File: config.mk
export PLATFORM = ihp-sg13g2
export DESIGN_NAME = mem_port_arbiter_flat
export DESIGN_NICKNAME = d
export VERILOG_FILES = /design/src/rtl/mem_port_arbiter_if.sv /design/src/rtl/mem_port_arbiter.sv /design/src/flat_wrapper.sv
export SDC_FILE = /design/constraint.sdc
export NUM_CORES = 1
export LEC_CHECK = 0
export ABC_CLOCK_PERIOD_IN_PS = 3100
export BUFFER_PORTS_ARGS = -buffer_cell sg13g2_buf_4
export CAP_MARGIN = 20
export CORE_ASPECT_RATIO = 0.75
export CORE_MARGIN = 24
export CORE_UTILIZATION = 30
export DETAILED_ROUTE_END_ITERATION = 8
export GPL_TIMING_DRIVEN = 0
export MAX_ROUTING_LAYER = Metal4
export PLACE_DENSITY_LB_ADDON = 0.1
export SLEW_MARGIN = 5
export SYNTH_ARGS = -nofsm -noshare
export SYNTH_HDL_FRONTEND = slang
export SYNTH_SLANG_ARGS = --single-unit
export TNS_END_PERCENT = 5
File: constraint.sdc
create_clock -name clk -period 3.1 [get_ports clk]
set_input_delay 0.31 -clock clk [delete_from_list [all_inputs] [get_ports clk]]
set_output_delay 0.31 -clock clk [all_outputs]
set_load 0.01 [all_outputs]
File: src/rtl/mem_port_arbiter_if.sv
// Bus bundle between the IF/MEM pipeline ports, the arbiter and the memory macro.
// The master view is the arbiter; the slave view is the pipeline plus memory side.
interface mem_port_arbiter_if #(
   parameter int ADDR_W = 32,
   parameter int DATA_W = 32
);
   logic              if_req;
   logic [ADDR_W-1:0] if_addr;
   logic              if_kill;
   logic              if_ack;
   logic [DATA_W-1:0] if_rdata;

   logic              d_req;
   logic              d_we;
   logic [ADDR_W-1:0] d_addr;
   logic [DATA_W-1:0] d_wdata;
   logic              d_ack;
   logic [DATA_W-1:0] d_rdata;

   logic              mem_en;
   logic              mem_we;
   logic [ADDR_W-1:0] mem_addr;
   logic [DATA_W-1:0] mem_wdata;
   logic [DATA_W-1:0] mem_rdata;

   modport master (
      input  if_req, if_addr, if_kill, d_req, d_we, d_addr, d_wdata, mem_rdata,
      output if_ack, if_rdata, d_ack, d_rdata, mem_en, mem_we, mem_addr, mem_wdata
   );

   modport slave (
      output if_req, if_addr, if_kill, d_req, d_we, d_addr, d_wdata, mem_rdata,
      input  if_ack, if_rdata, d_ack, d_rdata, mem_en, mem_we, mem_addr, mem_wdata
   );
endinterface

File: src/rtl/mem_port_arbiter.sv
// Shares one single-ported fixed-latency memory between the fetch and data ports.
// Optional fetch starvation guard is enabled by defining ARB_IF_STARVE_GUARD_EN.
module mem_port_arbiter #(
   parameter int ADDR_W   = 32,
   parameter int DATA_W   = 32,
   parameter int MEM_LAT  = 2,
   parameter int MAX_WAIT = 4
) (
   input  logic               clk,
   input  logic               rst,
   mem_port_arbiter_if.master bus,
   output logic               busy
);
   // state   | meaning
   // IDLE    | arbitrate between data and fetch requests
   // ISSUE   | mem_en strobe for the granted access
   // WAIT    | count down read latency, capture read data on the last cycle
   // RESP    | owner's ack pulse, then back to IDLE

   localparam int CNT_W = $clog2(MEM_LAT + 1);

   if (MEM_LAT < 1 || MAX_WAIT < 1) begin : g_param_check
      $error("mem_port_arbiter: MEM_LAT and MAX_WAIT must be at least 1");
   end

   typedef enum logic [1:0] {S_IDLE, S_ISSUE, S_WAIT, S_RESP} state_t;

   state_t             state;
   state_t             state_nxt;
   logic               owner_i;
   logic               we_q;
   logic               kill_q;
   logic [CNT_W-1:0]   wait_cnt;
   logic               grant_i;
   logic               grant_d;
   logic               force_i;
   logic               kill_now;
   logic               capture;
   logic               to_resp;
   logic               mem_en_nxt;
   logic               mem_we_nxt;
   logic               if_ack_nxt;
   logic               d_ack_nxt;
   logic               busy_nxt;

`ifdef ARB_IF_STARVE_GUARD_EN
   localparam int SW = $clog2(MAX_WAIT + 1);
   logic [SW-1:0] starve_cnt;

   assign force_i = (starve_cnt == SW'(MAX_WAIT)) && bus.if_req && !bus.if_kill;

   always_ff @(posedge clk or negedge rst) begin
      if (!rst) begin
         starve_cnt <= '0;
      end else if (grant_i || !bus.if_req) begin
         starve_cnt <= '0;
      end else if (grant_d && (starve_cnt != SW'(MAX_WAIT))) begin
         starve_cnt <= starve_cnt + SW'(1);
      end
   end
`else
   assign force_i = 1'b0;
`endif

   always_ff @(posedge clk or negedge rst) begin
      if (!rst) begin
         state <= S_IDLE;
      end else begin
         state <= state_nxt;
      end
   end

   always_comb begin
      state_nxt = state;
      grant_i   = 1'b0;
      grant_d   = 1'b0;
      case (state)
         S_IDLE: begin
            if (force_i) begin
               grant_i = 1'b1;
            end else if (bus.d_req) begin
               grant_d = 1'b1;
            end else if (bus.if_req && !bus.if_kill) begin
               grant_i = 1'b1;
            end
            if (grant_i || grant_d) begin
               state_nxt = S_ISSUE;
            end
         end
         S_ISSUE: state_nxt = we_q ? S_RESP : S_WAIT;
         S_WAIT:  if (wait_cnt == CNT_W'(1)) state_nxt = S_RESP;
         S_RESP:  state_nxt = S_IDLE;
         default: state_nxt = S_IDLE;
      endcase
   end

   // A kill seen on the last WAIT cycle must already block the ack and the capture.
   assign kill_now = owner_i && (kill_q || bus.if_kill);
   assign capture  = (state == S_WAIT) && (wait_cnt == CNT_W'(1));

   always_comb begin
      to_resp    = (state_nxt == S_RESP) && (state != S_RESP);
      mem_en_nxt = grant_i || grant_d;
      mem_we_nxt = grant_d && bus.d_we;
      d_ack_nxt  = to_resp && !owner_i;
      if_ack_nxt = to_resp && owner_i && !kill_now;
      busy_nxt   = (state_nxt != S_IDLE);
   end

   always_ff @(posedge clk or negedge rst) begin
      if (!rst) begin
         bus.mem_en    <= 1'b0;
         bus.mem_we    <= 1'b0;
         bus.mem_addr  <= '0;
         bus.mem_wdata <= '0;
         bus.if_ack    <= 1'b0;
         bus.d_ack     <= 1'b0;
         bus.if_rdata  <= '0;
         bus.d_rdata   <= '0;
         busy          <= 1'b0;
         owner_i       <= 1'b0;
         we_q          <= 1'b0;
         kill_q        <= 1'b0;
         wait_cnt      <= '0;
      end else begin
         bus.mem_en <= mem_en_nxt;
         bus.mem_we <= mem_we_nxt;
         bus.if_ack <= if_ack_nxt;
         bus.d_ack  <= d_ack_nxt;
         busy       <= busy_nxt;

         if (grant_i || grant_d) begin
            owner_i      <= grant_i;
            we_q         <= mem_we_nxt;
            bus.mem_addr <= grant_i ? bus.if_addr : bus.d_addr;
         end
         if (grant_d) begin
            bus.mem_wdata <= bus.d_wdata;
         end

         if ((state == S_ISSUE) && !we_q) begin
            wait_cnt <= CNT_W'(MEM_LAT);
         end else if (state == S_WAIT) begin
            wait_cnt <= wait_cnt - CNT_W'(1);
         end

         if (state_nxt == S_IDLE) begin
            kill_q <= 1'b0;
         end else if ((state != S_IDLE) && owner_i && bus.if_kill) begin
            kill_q <= 1'b1;
         end

         if (capture && !owner_i) begin
            bus.d_rdata <= bus.mem_rdata;
         end
         if (capture && !kill_now && owner_i) begin
            bus.if_rdata <= bus.mem_rdata;
         end
      end
   end
endmodule

File: src/flat_wrapper.sv
// flat-port wrapper written by rule: the top's interface ports become plain ports
module mem_port_arbiter_flat 
#(
   parameter int ADDR_W   = 32,
   parameter int DATA_W   = 32,
   parameter int MEM_LAT  = 2,
   parameter int MAX_WAIT = 4
)
  (clk, rst, busy, bus_if_req, bus_if_addr, bus_if_kill, bus_d_req, bus_d_we, bus_d_addr, bus_d_wdata, bus_mem_rdata, bus_if_ack, bus_if_rdata, bus_d_ack, bus_d_rdata, bus_mem_en, bus_mem_we, bus_mem_addr, bus_mem_wdata);
  mem_port_arbiter_if #(.ADDR_W(ADDR_W), .DATA_W(DATA_W)) bus_i ();
  input  logic clk;
  input  logic rst;
  output logic busy;
  input wire logic [$bits(bus_i.if_req)-1:0] bus_if_req;
  input wire logic [$bits(bus_i.if_addr)-1:0] bus_if_addr;
  input wire logic [$bits(bus_i.if_kill)-1:0] bus_if_kill;
  input wire logic [$bits(bus_i.d_req)-1:0] bus_d_req;
  input wire logic [$bits(bus_i.d_we)-1:0] bus_d_we;
  input wire logic [$bits(bus_i.d_addr)-1:0] bus_d_addr;
  input wire logic [$bits(bus_i.d_wdata)-1:0] bus_d_wdata;
  input wire logic [$bits(bus_i.mem_rdata)-1:0] bus_mem_rdata;
  output wire logic [$bits(bus_i.if_ack)-1:0] bus_if_ack;
  output wire logic [$bits(bus_i.if_rdata)-1:0] bus_if_rdata;
  output wire logic [$bits(bus_i.d_ack)-1:0] bus_d_ack;
  output wire logic [$bits(bus_i.d_rdata)-1:0] bus_d_rdata;
  output wire logic [$bits(bus_i.mem_en)-1:0] bus_mem_en;
  output wire logic [$bits(bus_i.mem_we)-1:0] bus_mem_we;
  output wire logic [$bits(bus_i.mem_addr)-1:0] bus_mem_addr;
  output wire logic [$bits(bus_i.mem_wdata)-1:0] bus_mem_wdata;
  assign bus_i.if_req = bus_if_req;
  assign bus_i.if_addr = bus_if_addr;
  assign bus_i.if_kill = bus_if_kill;
  assign bus_i.d_req = bus_d_req;
  assign bus_i.d_we = bus_d_we;
  assign bus_i.d_addr = bus_d_addr;
  assign bus_i.d_wdata = bus_d_wdata;
  assign bus_i.mem_rdata = bus_mem_rdata;
  assign bus_if_ack = bus_i.if_ack;
  assign bus_if_rdata = bus_i.if_rdata;
  assign bus_d_ack = bus_i.d_ack;
  assign bus_d_rdata = bus_i.d_rdata;
  assign bus_mem_en = bus_i.mem_en;
  assign bus_mem_we = bus_i.mem_we;
  assign bus_mem_addr = bus_i.mem_addr;
  assign bus_mem_wdata = bus_i.mem_wdata;
  mem_port_arbiter #(.ADDR_W(ADDR_W), .DATA_W(DATA_W), .MEM_LAT(MEM_LAT), .MAX_WAIT(MAX_WAIT)) u_core (.clk(clk), .rst(rst), .bus(bus_i), .busy(busy));
endmodule
Yosys cells after proc, flatten, opt, wreduce, memory -nomap -nowiden
Index checks and enable logic that the tools add are counted.
- register bits: 140
- latch bits: 0
- bits in writable memories: 0
- ROM bits: 0
- input bits: 134
- output and inout port bits: 133
- logic and storage cells: 64
- memories kept: 0
- $add $sub $neg: 1
- multiply operators: 0
- div/mod/pow operators: 0
- magnitude comparators: 0
- equality and inequality tests: 6
- shift operators: 0
- muxes and demuxes: 16
- bitwise logic cells: 0
- reductions and logical operators: 27
- operators by type and width (operator ; count):
    $mux 32 ; 1
    $logic_and 1x1->1 ; 14
    $mux 1 ; 10
    $mux 2 ; 4
    $pmux 2 s4 ; 1
    $reduce_bool 2->1 ; 4
    $eq 2x2->1 const B ; 3
    $eq 2x1->1 const B ; 2
    $logic_not 1->1 ; 4
    $logic_not 2->1 ; 2
    $logic_or 1x1->1 ; 3
    $ne 2x2->1 const B ; 1
    $sub 2x1->2 const B ; 1

Logic depth before layout (Yosys ltp)
Gate-level depths: netlist of the first run.
- depth after elaboration: 12
- mapped depth: 6
- depth with buffers taken out: 3

Worst setup path after synthesis of the first run
Ideal clock, no wire load.
- kind: flip-flop to flip-flop
- from: register u_core.state[0]
- to: register, netlist name u_core.bus.if_rdata[10]
- setup time: 0.122 ns
- arrival: 1.044 ns
- data required time: 2.978 ns
- setup slack: 1.934 ns
- cell stages (with the launch flop): 6
- path buffers: 2
- period minus slack after synthesis: 1.166 ns
- path through: dfrbpq_1 > buf_16 > nand2b_2 > nor4_2 > buf_8 > mux2_1
- word-level cells in the longest chain between the ends: 4
- RTL lines (element ; RTL line ; text):
    from (decl) ; mem_port_arbiter.sv:28 ; state_t state;
    from (signal assigned) ; mem_port_arbiter.sv:69 ; state <= state_nxt;
    $eq 2x2->1 ; mem_port_arbiter.sv:99 ; assign capture = (state == S_WAIT) && (wait_cnt == CNT_W'(1));
    $logic_and 1x1->1 ; mem_port_arbiter.sv:99 ;
    $logic_and 1x1->1 (2 in a row) ; mem_port_arbiter.sv:156 ; if (capture && !kill_now && owner_i) begin
Every way passes these cells.
A chain may end at the register's enable or synchronous reset.

Worst setup path after layout of the first run
- from: register u_core.state[0]
- to: register, netlist name u_core.bus.if_rdata[9]
- word-level cells in the longest chain between the ends: 4
- RTL lines (element ; RTL line):
    $eq 2x2->1 ; mem_port_arbiter.sv:99
    $logic_and 1x1->1 ; mem_port_arbiter.sv:99
    $logic_and 1x1->1 (2 in a row) ; mem_port_arbiter.sv:156
Every way passes these cells.

==> impl_results.md, run 1 <==
* Status: finished, violations left
* Failing checks: max-fanout violations
* Slowest stage delay, CP at 450 ps
* Average size of a mapped cell at 23.6 um2
* ANT nets after route at 0
* Reg clk slew, reported paths at 30 ps
* Drt wl/cell at 36.2 um
* CP max FO at 8
* Clock root cell: buf_8
* Setup-failing EPs final at 0
* Synth Flop Type: dfrbpq_1
* Final period util at 0.579
* CTS Sinks at 140
* Worst path slowest cell: nor4_2
* GPL Wtd Cong at 0.747
* Iteration-0 DRC Markers at 200
* Share of cells above drive strength 1 at 0.391
* # resized after CTS at 0
* CP dominant cell by count: buf_1
* Type of origin of the critical path: flip-flop
* Port bufs at 266
* Die H at 214 um
* Actual slew at the worst max-slew pin at 508 ps
* Rows at 43
* Seq/Total Area, Yosys at 0.622
* Core footprint at 36,000 um2
* WL final at 30,600 um
* Critical Path AT at 2040 ps
* CTS Hold Bufs at 0
* DPL Wire Length at 25,600 um
* Worst-case vdd ir drop at 10.2 mV
* Drt first pass iters at 4
* Post-synth top area cell: dfrbpq_1
* Post-CTS Setup Inserts at 0
* Critical path type: flip-flop to flip-flop
* Hold Fails Final Rpt at 0
* Global-route wire length before repair at 44,600 um
* H-tree levels at 5
* Pin count of the biggest net entering global routing at 17
* Top delay family on crit path: buffers and inverters
* Crit path buf inv count at 4
* Pwr per Cell Area at 486 nW/um2
* Post-Syn Area at 11,000 um2
* TritonCTS Buffers at 49
* Number of nets in the layout at 970
* Non-filler cells, final at 846
* Tot GR Track Use at 0.0974
* Clock Latency Late Sink at 370 ps
* Synth top area share at 0.622
* Max clock buf depth at 3
* RSZ-0062 raised after global routing: no
* Relative slew slack at 0.797
* Drt drc at 0
* Initial antenna violation count at 0
* Setup TNS at 0 ps
* Via count at 4,713
* Initial core utilization at 0.307
* Synth area leaders: dfrbpq_1 (62%), mux2_1 (21%), a221oi_1 (4.3%)
* Leakage at 1.36 uW
* Top Ports at 267
* Fmax achieved at 557 MHz
* Tap cell count at 0
* Worst-path cell chain: buf_16, buf_1, nand2b_2, nor4_2, buf_8, buf_1, mux2_1
* Dpl cells at 785
* Final setup skew at 6.52 ps
* Clock period minus worst slack at 1800 ps
* Yosys reg bits at 140
* Drt via density at 5.57
* Syn. warnings at 1
* Area Overhead vs Synth at 52.6%
* Netlist cell types at 22
* Min-delay worst type: input port to flip-flop
* Die area at 57,700 um2
* Worst endpoint required time at 3340 ps
* Grt ovf at 0
* Max cap viols at 0
* Setup crit end kind: flip-flop
* Number of diodes at 0
* Max-fanout violation count at 1
* Synth Instances at 468
* CTS tree: built
* Syn_nets at 602
* Vias in the first global route at 5,475
* Chip width at 269 um
* Slew Limit Fails at 0
## cell families after synthesis
kind of cell,share of synthesized area
AOI/OAI and AO/OA,0.0520
buffers and inverters,0.0612
DFF,0.622
muxes,0.212
and+or+nand+nor,0.0525
## sequential cells by signal, summed over array words and instances, names as in the netlist
| signal | cells |
|---|---|
| u_core.bus.d_rdata | 32 |
| u_core.bus.if_rdata | 32 |
| u_core.bus.mem_addr | 32 |
| u_core.bus.mem_wdata | 32 |
| u_core.state | 2 |
| u_core.wait_cnt | 2 |
| u_core.bus.d_ack | 1 |
| u_core.bus.if_ack | 1 |
| u_core.bus.mem_en | 1 |
| u_core.bus.mem_we | 1 |
| u_core.busy | 1 |
| u_core.kill_q | 1 |
| u_core.owner_i | 1 |
| u_core.we_q | 1 |
## power by group
| part | total (uW) | switching (uW) | internal, uW |
|---|---|---|---|
| combinational | 2240 | 863 | 1380 |
| sequential | 3740 | 274 | 3460 |
| clock | 2200 | 658 | 1540 |
| total | 8170 | 1790 | 6380 |
## cells in the final DEF (no fill, tap or decap), drive strengths merged
master and count:
nor2b 37, nor2 7, o21ai 4, a221oi 33, nor3 4, a21oi 4
or2 3, dfrbpq 140, nand3 1, buf 392, and2 1, inv 80
nand2b 6, mux2 129, nand2 2, a22oi 2, nor4 1
## cell type report
type | count | area [um2]
Fill cell | 2011 | 19100
Sequential cell | 140 | 6860
Timing Repair Buffer | 317 | 4230
Multi-Input combinational cell | 234 | 3490
Clock buffer | 49 | 1500
Inverter | 68 | 370
Buffer | 26 | 305
Clock inverter | 12 | 65.3
## per-stage QoR
| stage | hold WS (ps) | total power (uW) | utilization | worst slack (ps) | cell area [um2] |
|---|---|---|---|---|---|
| finish | 116 | 8170 | 0.468 | 1300 | 16800 |
| global route | 85.8 | 8540 | 0.468 | 1170 | 16800 |
| CTS | 95.3 | 8260 | 0.468 | 1260 | 16800 |
| detailed placement | 305 | 6040 | 0.424 | 1270 | 15300 |
| global placement | 303 | 5950 | 0.414 | 1560 | 14900 |
| floorplan | 276 | 4730 | - | 1930 | 11000 |
## per-layer routing
| metal | vias to the layer above | wire, um | global-route usage | part of all wire |
|---|---|---|---|---|
| Metal4 | 0 | 136 | 0 | 0.0044 |
| Metal2 | 2209 | 16900 | 0.173 | 0.55 |
| Metal5 | - | 0 | - | 0 |
| Metal1 | 2473 | - | - | - |
| Metal3 | 31 | 13600 | 0.114 | 0.44 |
## cell usage after synthesis (2+ instances only)
cell type,number
a21oi_1,4
a221oi_1,33
a22oi_1,2
buf_1,14
buf_2,7
buf_8,4
dfrbpq_1,140
inv_1,68
mux2_1,129
nand2_1,2
nand2b_1,5
nor2_1,7
nor2b_1,37
nor3_1,2
nor3_2,2
o21ai_1,4
or2_1,3
## worst paths after layout
path | from | end | slack (ps) | cells past startpoint
max reg2reg | u_core.state[0]$_DFF_PN0_ | u_core.bus.if_rdata[9]$_DFFE_PN0P_ | 1300 | 7
max in group asynchronous | rst | u_core.bus.mem_addr[20]$_DFFE_PN0P_ | 1980 | 5
min reg2reg | u_core.kill_q$_DFFE_PN0P_ | u_core.bus.if_ack$_DFF_PN0_ | 300 | 1
min | bus_d_we | u_core.bus.mem_we$_DFF_PN0_ | 120 | 3
min in group asynchronous | rst | u_core.bus.if_rdata[24]$_DFFE_PN0P_ | 490 | 3
max | u_core.state[0]$_DFF_PN0_ | u_core.bus.if_rdata[9]$_DFFE_PN0P_ | 1300 | 7
## worst min-delay path: cells and delay by family
| family | cells | cell delay [ps] |
|---|---|---|
| buffers and inverters | 2 | 90 |
| AND/OR/NAND/NOR | 1 | 50 |
Note: power is estimated with default switching activity, not from simulation.
==> run 2, diff against run 1 <==
ABC_CLOCK_PERIOD_IN_PS = 1870   (was 3100)
clock period = 1.87 ns   (was 3.1 ns; I/O delays follow)
==> impl_results.md, run 2 (synthesis results as in run 1) <==
* GPL Wtd Cong at 0.747 (unchanged)
* Worst r2r src: u_core.state[0]$_DFF_PN0_ (unchanged)
* Hold Fails Final Rpt at 0 (unchanged)
* Clock root cell: buf_8 (unchanged)
* # resized after CTS at 0 (unchanged)
* Drt wl/cell at 34.0 um (was 36.2 um)
* DR WL Metal3 at 13,800 um (was 13,600 um)
* Hold Path Depth at 2 (was 3)
* Status: finished, violations left (unchanged)
* CP max FO at 8 (unchanged)
* Grt ovf at 0 (unchanged)
* Die area at 57,700 um2 (unchanged)
* Chip width at 269 um (unchanged)
* Cell area after layout at 18,400 um2 (was 16,800 um2)
* Worst R2R End: u_core.bus.mem_addr[28]$_DFFE_PN0P_ (was u_core.bus.if_rdata[9]$_DFFE_PN0P_)
* Relative slew slack at 0.895 (was 0.797)
* Area Overhead vs Synth at 67.0% (was 52.6%)
* Rows at 43 (unchanged)
* Final period util at 0.893 (was 0.579)
* Slowest stage delay, CP at 240 ps (was 450 ps)
* Tot GR Track Use at 0.101 (was 0.0974)
* Die H at 214 um (unchanged)
* H-tree levels at 5 (unchanged)
* Dpl cell area at 15,300 um2 (unchanged)
* Global-route wire length before repair at 46,600 um (was 44,600 um)
* CTS tree: built (unchanged)
* Worst path slowest cell: buf_1 (was nor4_2)
* Actual slew at the worst max-slew pin at 264 ps (was 508 ps)
* Max cap viols at 0 (unchanged)
* Share of cells above drive strength 1 at 0.352 (was 0.391)
* Critical path type: flip-flop to flip-flop (unchanged)
* Initial antenna violation count at 0 (unchanged)
* Setup crit end kind: flip-flop (unchanged)
* Type of origin of the critical path: flip-flop (unchanged)
* Pwr per Cell Area at 745 nW/um2 (was 486 nW/um2)
* Number of diodes at 0 (unchanged)
* Worst-case vdd ir drop at 16.9 mV (was 10.2 mV)
* Clock period minus worst slack at 1670 ps (was 1800 ps)
* Filler cells at 1,910 (was 2,011)
* Slew Limit Fails at 0 (unchanged)
* Vias in the first global route at 5,853 (was 5,475)
* Hold path endpoint: u_core.bus.if_rdata[19]$_DFFE_PN0P_ (was u_core.bus.mem_we$_DFF_PN0_)
* Top Ports at 267 (unchanged)
* CTS Sinks at 140 (unchanged)
* Clock Latency Late Sink at 370 ps (about the same)
* Critical Path AT at 1880 ps (was 2040 ps)
* Max clock buf depth at 3 (unchanged)
* DPL Wire Length at 25,600 um (unchanged)
* Worst endpoint required time at 2080 ps (was 3340 ps)
* Initial core utilization at 0.307 (unchanged)
* Setup TNS at 0 ps (unchanged)
* Failing checks: max-fanout violations (unchanged)
* Worst Reg2Reg Path Length in Cells at 9 (was 7)
* Fmax achieved at 599 MHz (was 557 MHz)
* Via count at 5,112 (was 4,713)
* Commonest non-fill, non-tap cell in the layout: buf_4 (unchanged)
* Reg clk slew, reported paths at 30 ps (about the same)
* Hold path startpoint: bus_mem_rdata[19] (was bus_d_we)
* Pin count of the biggest net entering global routing at 17 (unchanged)
* TritonCTS Buffers at 49 (unchanged)
* Tap cell count at 0 (unchanged)
* CP Launch Point: u_core.state[0]$_DFF_PN0_ (unchanged)
* Max-fanout violation count at 1 (unchanged)
* Drt drc at 0 (unchanged)
* WL final at 32,100 um (was 30,600 um)
* Routed wire length on Metal4 at 259 um (was 136 um)
* Worst-path cell chain: buf_16, buf_1, nor2_1, buf_2, buf_1, buf_1, buf_1, mux2_1, a221oi_1 (was buf_16, buf_1, nand2b_2, nor4_2, buf_8, buf_1, mux2_1)
* Final Util at 0.512 (was 0.468)
* Core footprint at 36,000 um2 (unchanged)
* Final setup skew at 7.60 ps (was 6.52 ps)
* Most frequent cells in the layout: buf_4 (266), dfrbpq_1 (140), mux2_1 (129) (unchanged)
* DRT Metal2 WL at 18,000 um (was 16,900 um)
* Leakage at 1.30 uW (was 1.36 uW)
* ANT nets after route at 0 (unchanged)
* Worst hold slack at 26.7 ps (was 116 ps)
* FF-to-FF setup slack at 200 ps (was 1300 ps)
* CP dominant cell by count: buf_1 (unchanged)
* RSZ-0062 raised after global routing: no (unchanged)
* Drt via density at 5.42 (was 5.57)
* Iteration-0 DRC Markers at 207 (was 200)
* Setup-failing EPs final at 0 (unchanged)
* Drt first pass iters at 4 (unchanged)
* Min-delay worst type: input port to flip-flop (unchanged)
* Port bufs at 266 (unchanged)
* Number of nets in the layout at 1,067 (was 970)
-- run 2: report_power, final --
group	total (uW)	internal, uW	switching [uW]
combinational	3860	2390	1470
clock	3650	2550	1100
sequential	6210	5740	465
total	13700	10700	3030
-- run 2: area by class of cell --
class / count / area [um2] / area share
buffer: 26 / 305 / 0.0166
clock buffer: 49 / 1500 / 0.0817
clock inverter: 12 / 65.3 / 0.00355
inverter: 68 / 370 / 0.0201
multi-input combinational: 234 / 3490 / 0.190
sequential: 140 / 6860 / 0.372
timing repair buffer: 414 / 5820 / 0.316
-- run 2: worst max-delay path: cells and delay by family (launching register included) --
kind / cells / cell delay [ps]
buffers and inverters: 6 / 920
multiplexers: 1 / 210
flip-flops: 1 / 200
AO/OA/AOI/OAI: 1 / 100
AND/OR/NAND/NOR: 1 / 90
-- run 2: timing repair --
item,in CTS,in global routing
hold endpoints to repair,107,13
setup buffers,0,1
hold buffers,83,13
setup endpoints to repair,0,24
-- run 2: metrics by stage --
stage | setup slack (ps) | total power [uW] | std cells
after floorplan | 704 | 7840 | 468
after global placement | 457 | 9860 | 734
after detailed placement | 36.0 | 10000 | 785
after CTS | 30.4 | 13800 | 929
after global routing | 2.26 | 14300 | 943
final | 199 | 13700 | 943
-- run 2: layer usage --
layer,share of wire,global-route usage
Metal5,0,-
Metal4,0.0081,0
Metal3,0.43,0.116
Metal2,0.56,0.182
-- run 2: worst max path at each step --
stage / to / slack (ps)
2_1_floorplan: u_core.bus.if_rdata[10]$_DFFE_PN0P_ / 700
3_3_place_gp: u_core.bus.mem_addr[25]$_DFFE_PN0P_ / 460
3_5_place_dp: u_core.bus.if_rdata[5]$_DFFE_PN0P_ / 40
4_1_cts: u_core.bus.if_rdata[9]$_DFFE_PN0P_ / 30
5_1_grt: u_core.bus.mem_addr[30]$_DFFE_PN0P_ / 2
6_report: u_core.bus.mem_addr[28]$_DFFE_PN0P_ / 200
==> run 3, diff against run 2 <==
ABC_AREA = 1   (was default)
==> impl_results.md, run 3 <==
* Status: finished, violations left (unchanged)
* Failing checks: max-fanout violations (unchanged)
* Drt first pass iters at 4 (unchanged)
* CP Launch Point: u_core.state[0]$_DFF_PN0_ (unchanged)
* Worst endpoint required time at 2120 ps (was 2080 ps)
* Commonest non-fill, non-tap cell in the layout: buf_4 (unchanged)
* Tap cell count at 0 (unchanged)
* Setup crit end kind: flip-flop (unchanged)
* Via count at 5,296 (was 5,112)
* Type of origin of the critical path: flip-flop (unchanged)
* Hold path startpoint: bus_mem_rdata[30] (was bus_mem_rdata[19])
* Clock Latency Late Sink at 370 ps (about the same)
* Worst-case vdd ir drop at 9.64 mV (was 16.9 mV)
* Synth top area share at 0.641 (was 0.622)
* Min-delay worst type: input port to flip-flop (unchanged)
* Final setup skew at 11.2 ps (was 7.60 ps)
* Chip width at 266 um (was 269 um)
* Global-route wire length before repair at 46,400 um (was 46,600 um)
* Clock period minus worst slack at 1630 ps (was 1670 ps)
* Drt drc at 0 (unchanged)
* Die area at 56,300 um2 (was 57,700 um2)
* Final WS setup at 236 ps (was 199 ps)
* Dpl cells at 852 (was 785)
* Critical path type: flip-flop to flip-flop (unchanged)
* Share of cells above drive strength 1 at 0.384 (was 0.352)
* Slowest stage delay, CP at 360 ps (was 240 ps)
* Hold Fails Final Rpt at 0 (unchanged)
* Top delay family on crit path: buffers and inverters (unchanged)
* Dpl cell area at 14,900 um2 (was 15,300 um2)
* Number of nets in the layout at 1,138 (was 1,067)
* Post-Syn Area at 10,700 um2 (was 11,000 um2)
* Number of diodes at 0 (unchanged)
* Post-CTS Setup Inserts at 0 (unchanged)
* Max clock buf depth at 3 (unchanged)
* Commonest cells post-synth: dfrbpq_1 (140), nand2_1 (95), o21ai_1 (66) (was dfrbpq_1 (140), mux2_1 (129), inv_1 (68))
* Reg clk slew, reported paths at 30 ps (about the same)
* Most frequent cells in the layout: buf_4 (282), dfrbpq_1 (140), dlygate4sd3_1 (101) (was buf_4 (266), dfrbpq_1 (140), mux2_1 (129))
* Port bufs at 265 (was 266)
* Grt ovf at 0 (unchanged)
* Core footprint at 34,600 um2 (was 36,000 um2)
* Crit path buf inv count at 4 (was 6)
* Syn. warnings at 1 (unchanged)
* Post-synth top area cell: dfrbpq_1 (unchanged)
* WL final at 31,400 um (was 32,100 um)
* Yosys reg bits at 140 (unchanged)
* DPL Wire Length at 24,700 um (was 25,600 um)
* Cell area after layout at 18,200 um2 (was 18,400 um2)
* Top Ports at 267 (unchanged)
* Pin count of the biggest net entering global routing at 17 (unchanged)
* Setup slack at placement at 420 ps (was 36.0 ps)
* Iteration-0 DRC Markers at 207 (unchanged)
* Clock root cell: buf_8 (unchanged)
* Syn_nets at 668 (was 602)
* Leakage at 1.22 uW (was 1.30 uW)
* Average size of a mapped cell at 20.0 um2 (was 23.6 um2)
* Most frequent cell after synthesis: dfrbpq_1 (unchanged)
* Drt wl/cell at 31.0 um (was 34.0 um)
* ANT nets after route at 0 (unchanged)
* Max cap viols at 0 (unchanged)
* Vias in the first global route at 6,047 (was 5,853)
* Actual slew at the worst max-slew pin at 275 ps (was 264 ps)
* Tot GR Track Use at 0.102 (was 0.101)
* Fmax achieved at 612 MHz (was 599 MHz)
* H-tree levels at 5 (unchanged)
* Netlist cell types at 21 (was 22)
* Worst r2r src: u_core.state[0]$_DFF_PN0_ (unchanged)
* Seq/Total Area, Yosys at 0.641 (was 0.622)
* TritonCTS Buffers at 49 (unchanged)
* Initial core utilization at 0.309 (was 0.307)
* Setup-failing EPs final at 0 (unchanged)
* CTS Sinks at 140 (unchanged)
* Max-fanout violation count at 1 (unchanged)
* Final period util at 0.874 (was 0.893)
* Area Overhead vs Synth at 69.6% (was 67.0%)
* CTS tree: built (unchanged)
* Synth area leaders: dfrbpq_1 (64%), nand2_1 (6.4%), o21ai_1 (5.6%) (was dfrbpq_1 (62%), mux2_1 (21%), a221oi_1 (4.3%))
* Setup TNS at 0 ps (unchanged)
* CTS Hold Bufs at 96 (was 83)
* # resized after CTS at 0 (unchanged)
* Initial antenna violation count at 0 (unchanged)
* Worst path slowest cell: dlygate4sd3_1 (was buf_1)
* Synth Flop Type: dfrbpq_1 (unchanged)
* Die H at 212 um (was 214 um)
* Slew Limit Fails at 0 (unchanged)
* Relative slew slack at 0.890 (was 0.895)
* Critical Path AT at 1880 ps (about the same)
* Non-filler cells, final at 1,014 (was 943)
* Synth Instances at 534 (was 468)
* Rows at 42 (was 43)
* CP max FO at 8 (unchanged)
* GPL Wtd Cong at 0.722 (was 0.747)
* Worst-path cell chain: nor2_2, buf_8, nand2_2, nor2_2, buf_8, buf_1, nand2_2, nand3_1, dlygate4sd3_1 (was buf_16, buf_1, nor2_1, buf_2, buf_1, buf_1, buf_1, mux2_1, a221oi_1)
* RSZ-0062 raised after global routing: no (unchanged)
* Pwr per Cell Area at 786 nW/um2 (was 745 nW/um2)
* Drt via density at 5.22 (was 5.42)
-- run 3: changes by cell type in the layout (fill, tap and decap cells not counted), sizes merged, moves of 5 or more --
cell | before | now
nand2 | 2 | 138
mux2 | 129 | 32
nand3 | 1 | 65
o21ai | 4 | 66
a221oi | 33 | 0
nor2b | 37 | 4
inv | 80 | 54
buf | 393 | 399
nand2b | 6 | 0
dlygate4sd3 | 96 | 101
-- run 3: final cells by class --
class	count	area [um2]
plain buffers	32	488
clock buffers	49	1500
clock inverters	12	65.3
fillers	1877	16400
inverters	42	238
multi-input cells	320	3120
flip-flops and latches	140	6860
repair buffers	419	5880
-- run 3: logic make-up (layout without fill, tap and decap cells) --
| group | count (synthesis) | in the layout | synth area share |
|---|---|---|---|
| AND/OR/NAND/NOR | 218 | 218 | 0.177 |
| multiplexers | 32 | 32 | 0.0543 |
| AO/OA/AOI/OAI | 69 | 69 | 0.0592 |
| flip-flops | 140 | 140 | 0.641 |
| XOR/XNOR | 1 | 1 | 0.00136 |
| buffers and inverters | 74 | 554 | 0.0678 |
-- run 3: worst reg2reg max path, stage delays in order, from the launching register on --
cell	delay, ps
dfrbpq_1	220
nor2_2	80
buf_8	100
nand2_2	70
nor2_2	180
buf_8	130
buf_1	230
nand2_2	90
nand3_1	50
dlygate4sd3_1	360
-- run 3: report_power, final --
group | switching (uW) | internal (uW)
Combinational | 1650 | 2370
Clock | 1080 | 2550
Sequential | 545 | 6070
Total | 3270 | 11000
-- run 3: worst paths after layout --
kind                                                        to  slack, ps  depth (start not counted)
setup / recovery           u_core.bus.mem_addr[23]$_DFFE_PN0P_        240                          9
min in group asynchronous   u_core.bus.if_rdata[5]$_DFFE_PN0P_        450                          3
hold / removal              u_core.bus.d_rdata[30]$_DFFE_PN0P_         20                          3
max in group asynchronous   u_core.bus.mem_addr[1]$_DFFE_PN0P_        850                          5
hold reg to reg              u_core.bus.d_rdata[4]$_DFFE_PN0P_        290                          2
setup reg to reg           u_core.bus.mem_addr[23]$_DFFE_PN0P_        240                          9
-- run 3: layer usage --
layer   global-route usage  routed length, um  up-vias
Metal1                   -                  -     2811
Metal2               0.177              16800     2444
Metal3               0.123              14300       41
Metal4            0.000534                319        0
Metal5                   -                  0        -
-- run 3: per-stage QoR --
stage	total power (uW)	util	hold slack (ps)
after floorplan	8030	-	256
after global placement	10400	0.420	282
after detailed placement	10500	0.432	284
after CTS	14400	0.522	0.182
after global routing	15000	0.525	0.798
final	14300	0.525	20.1
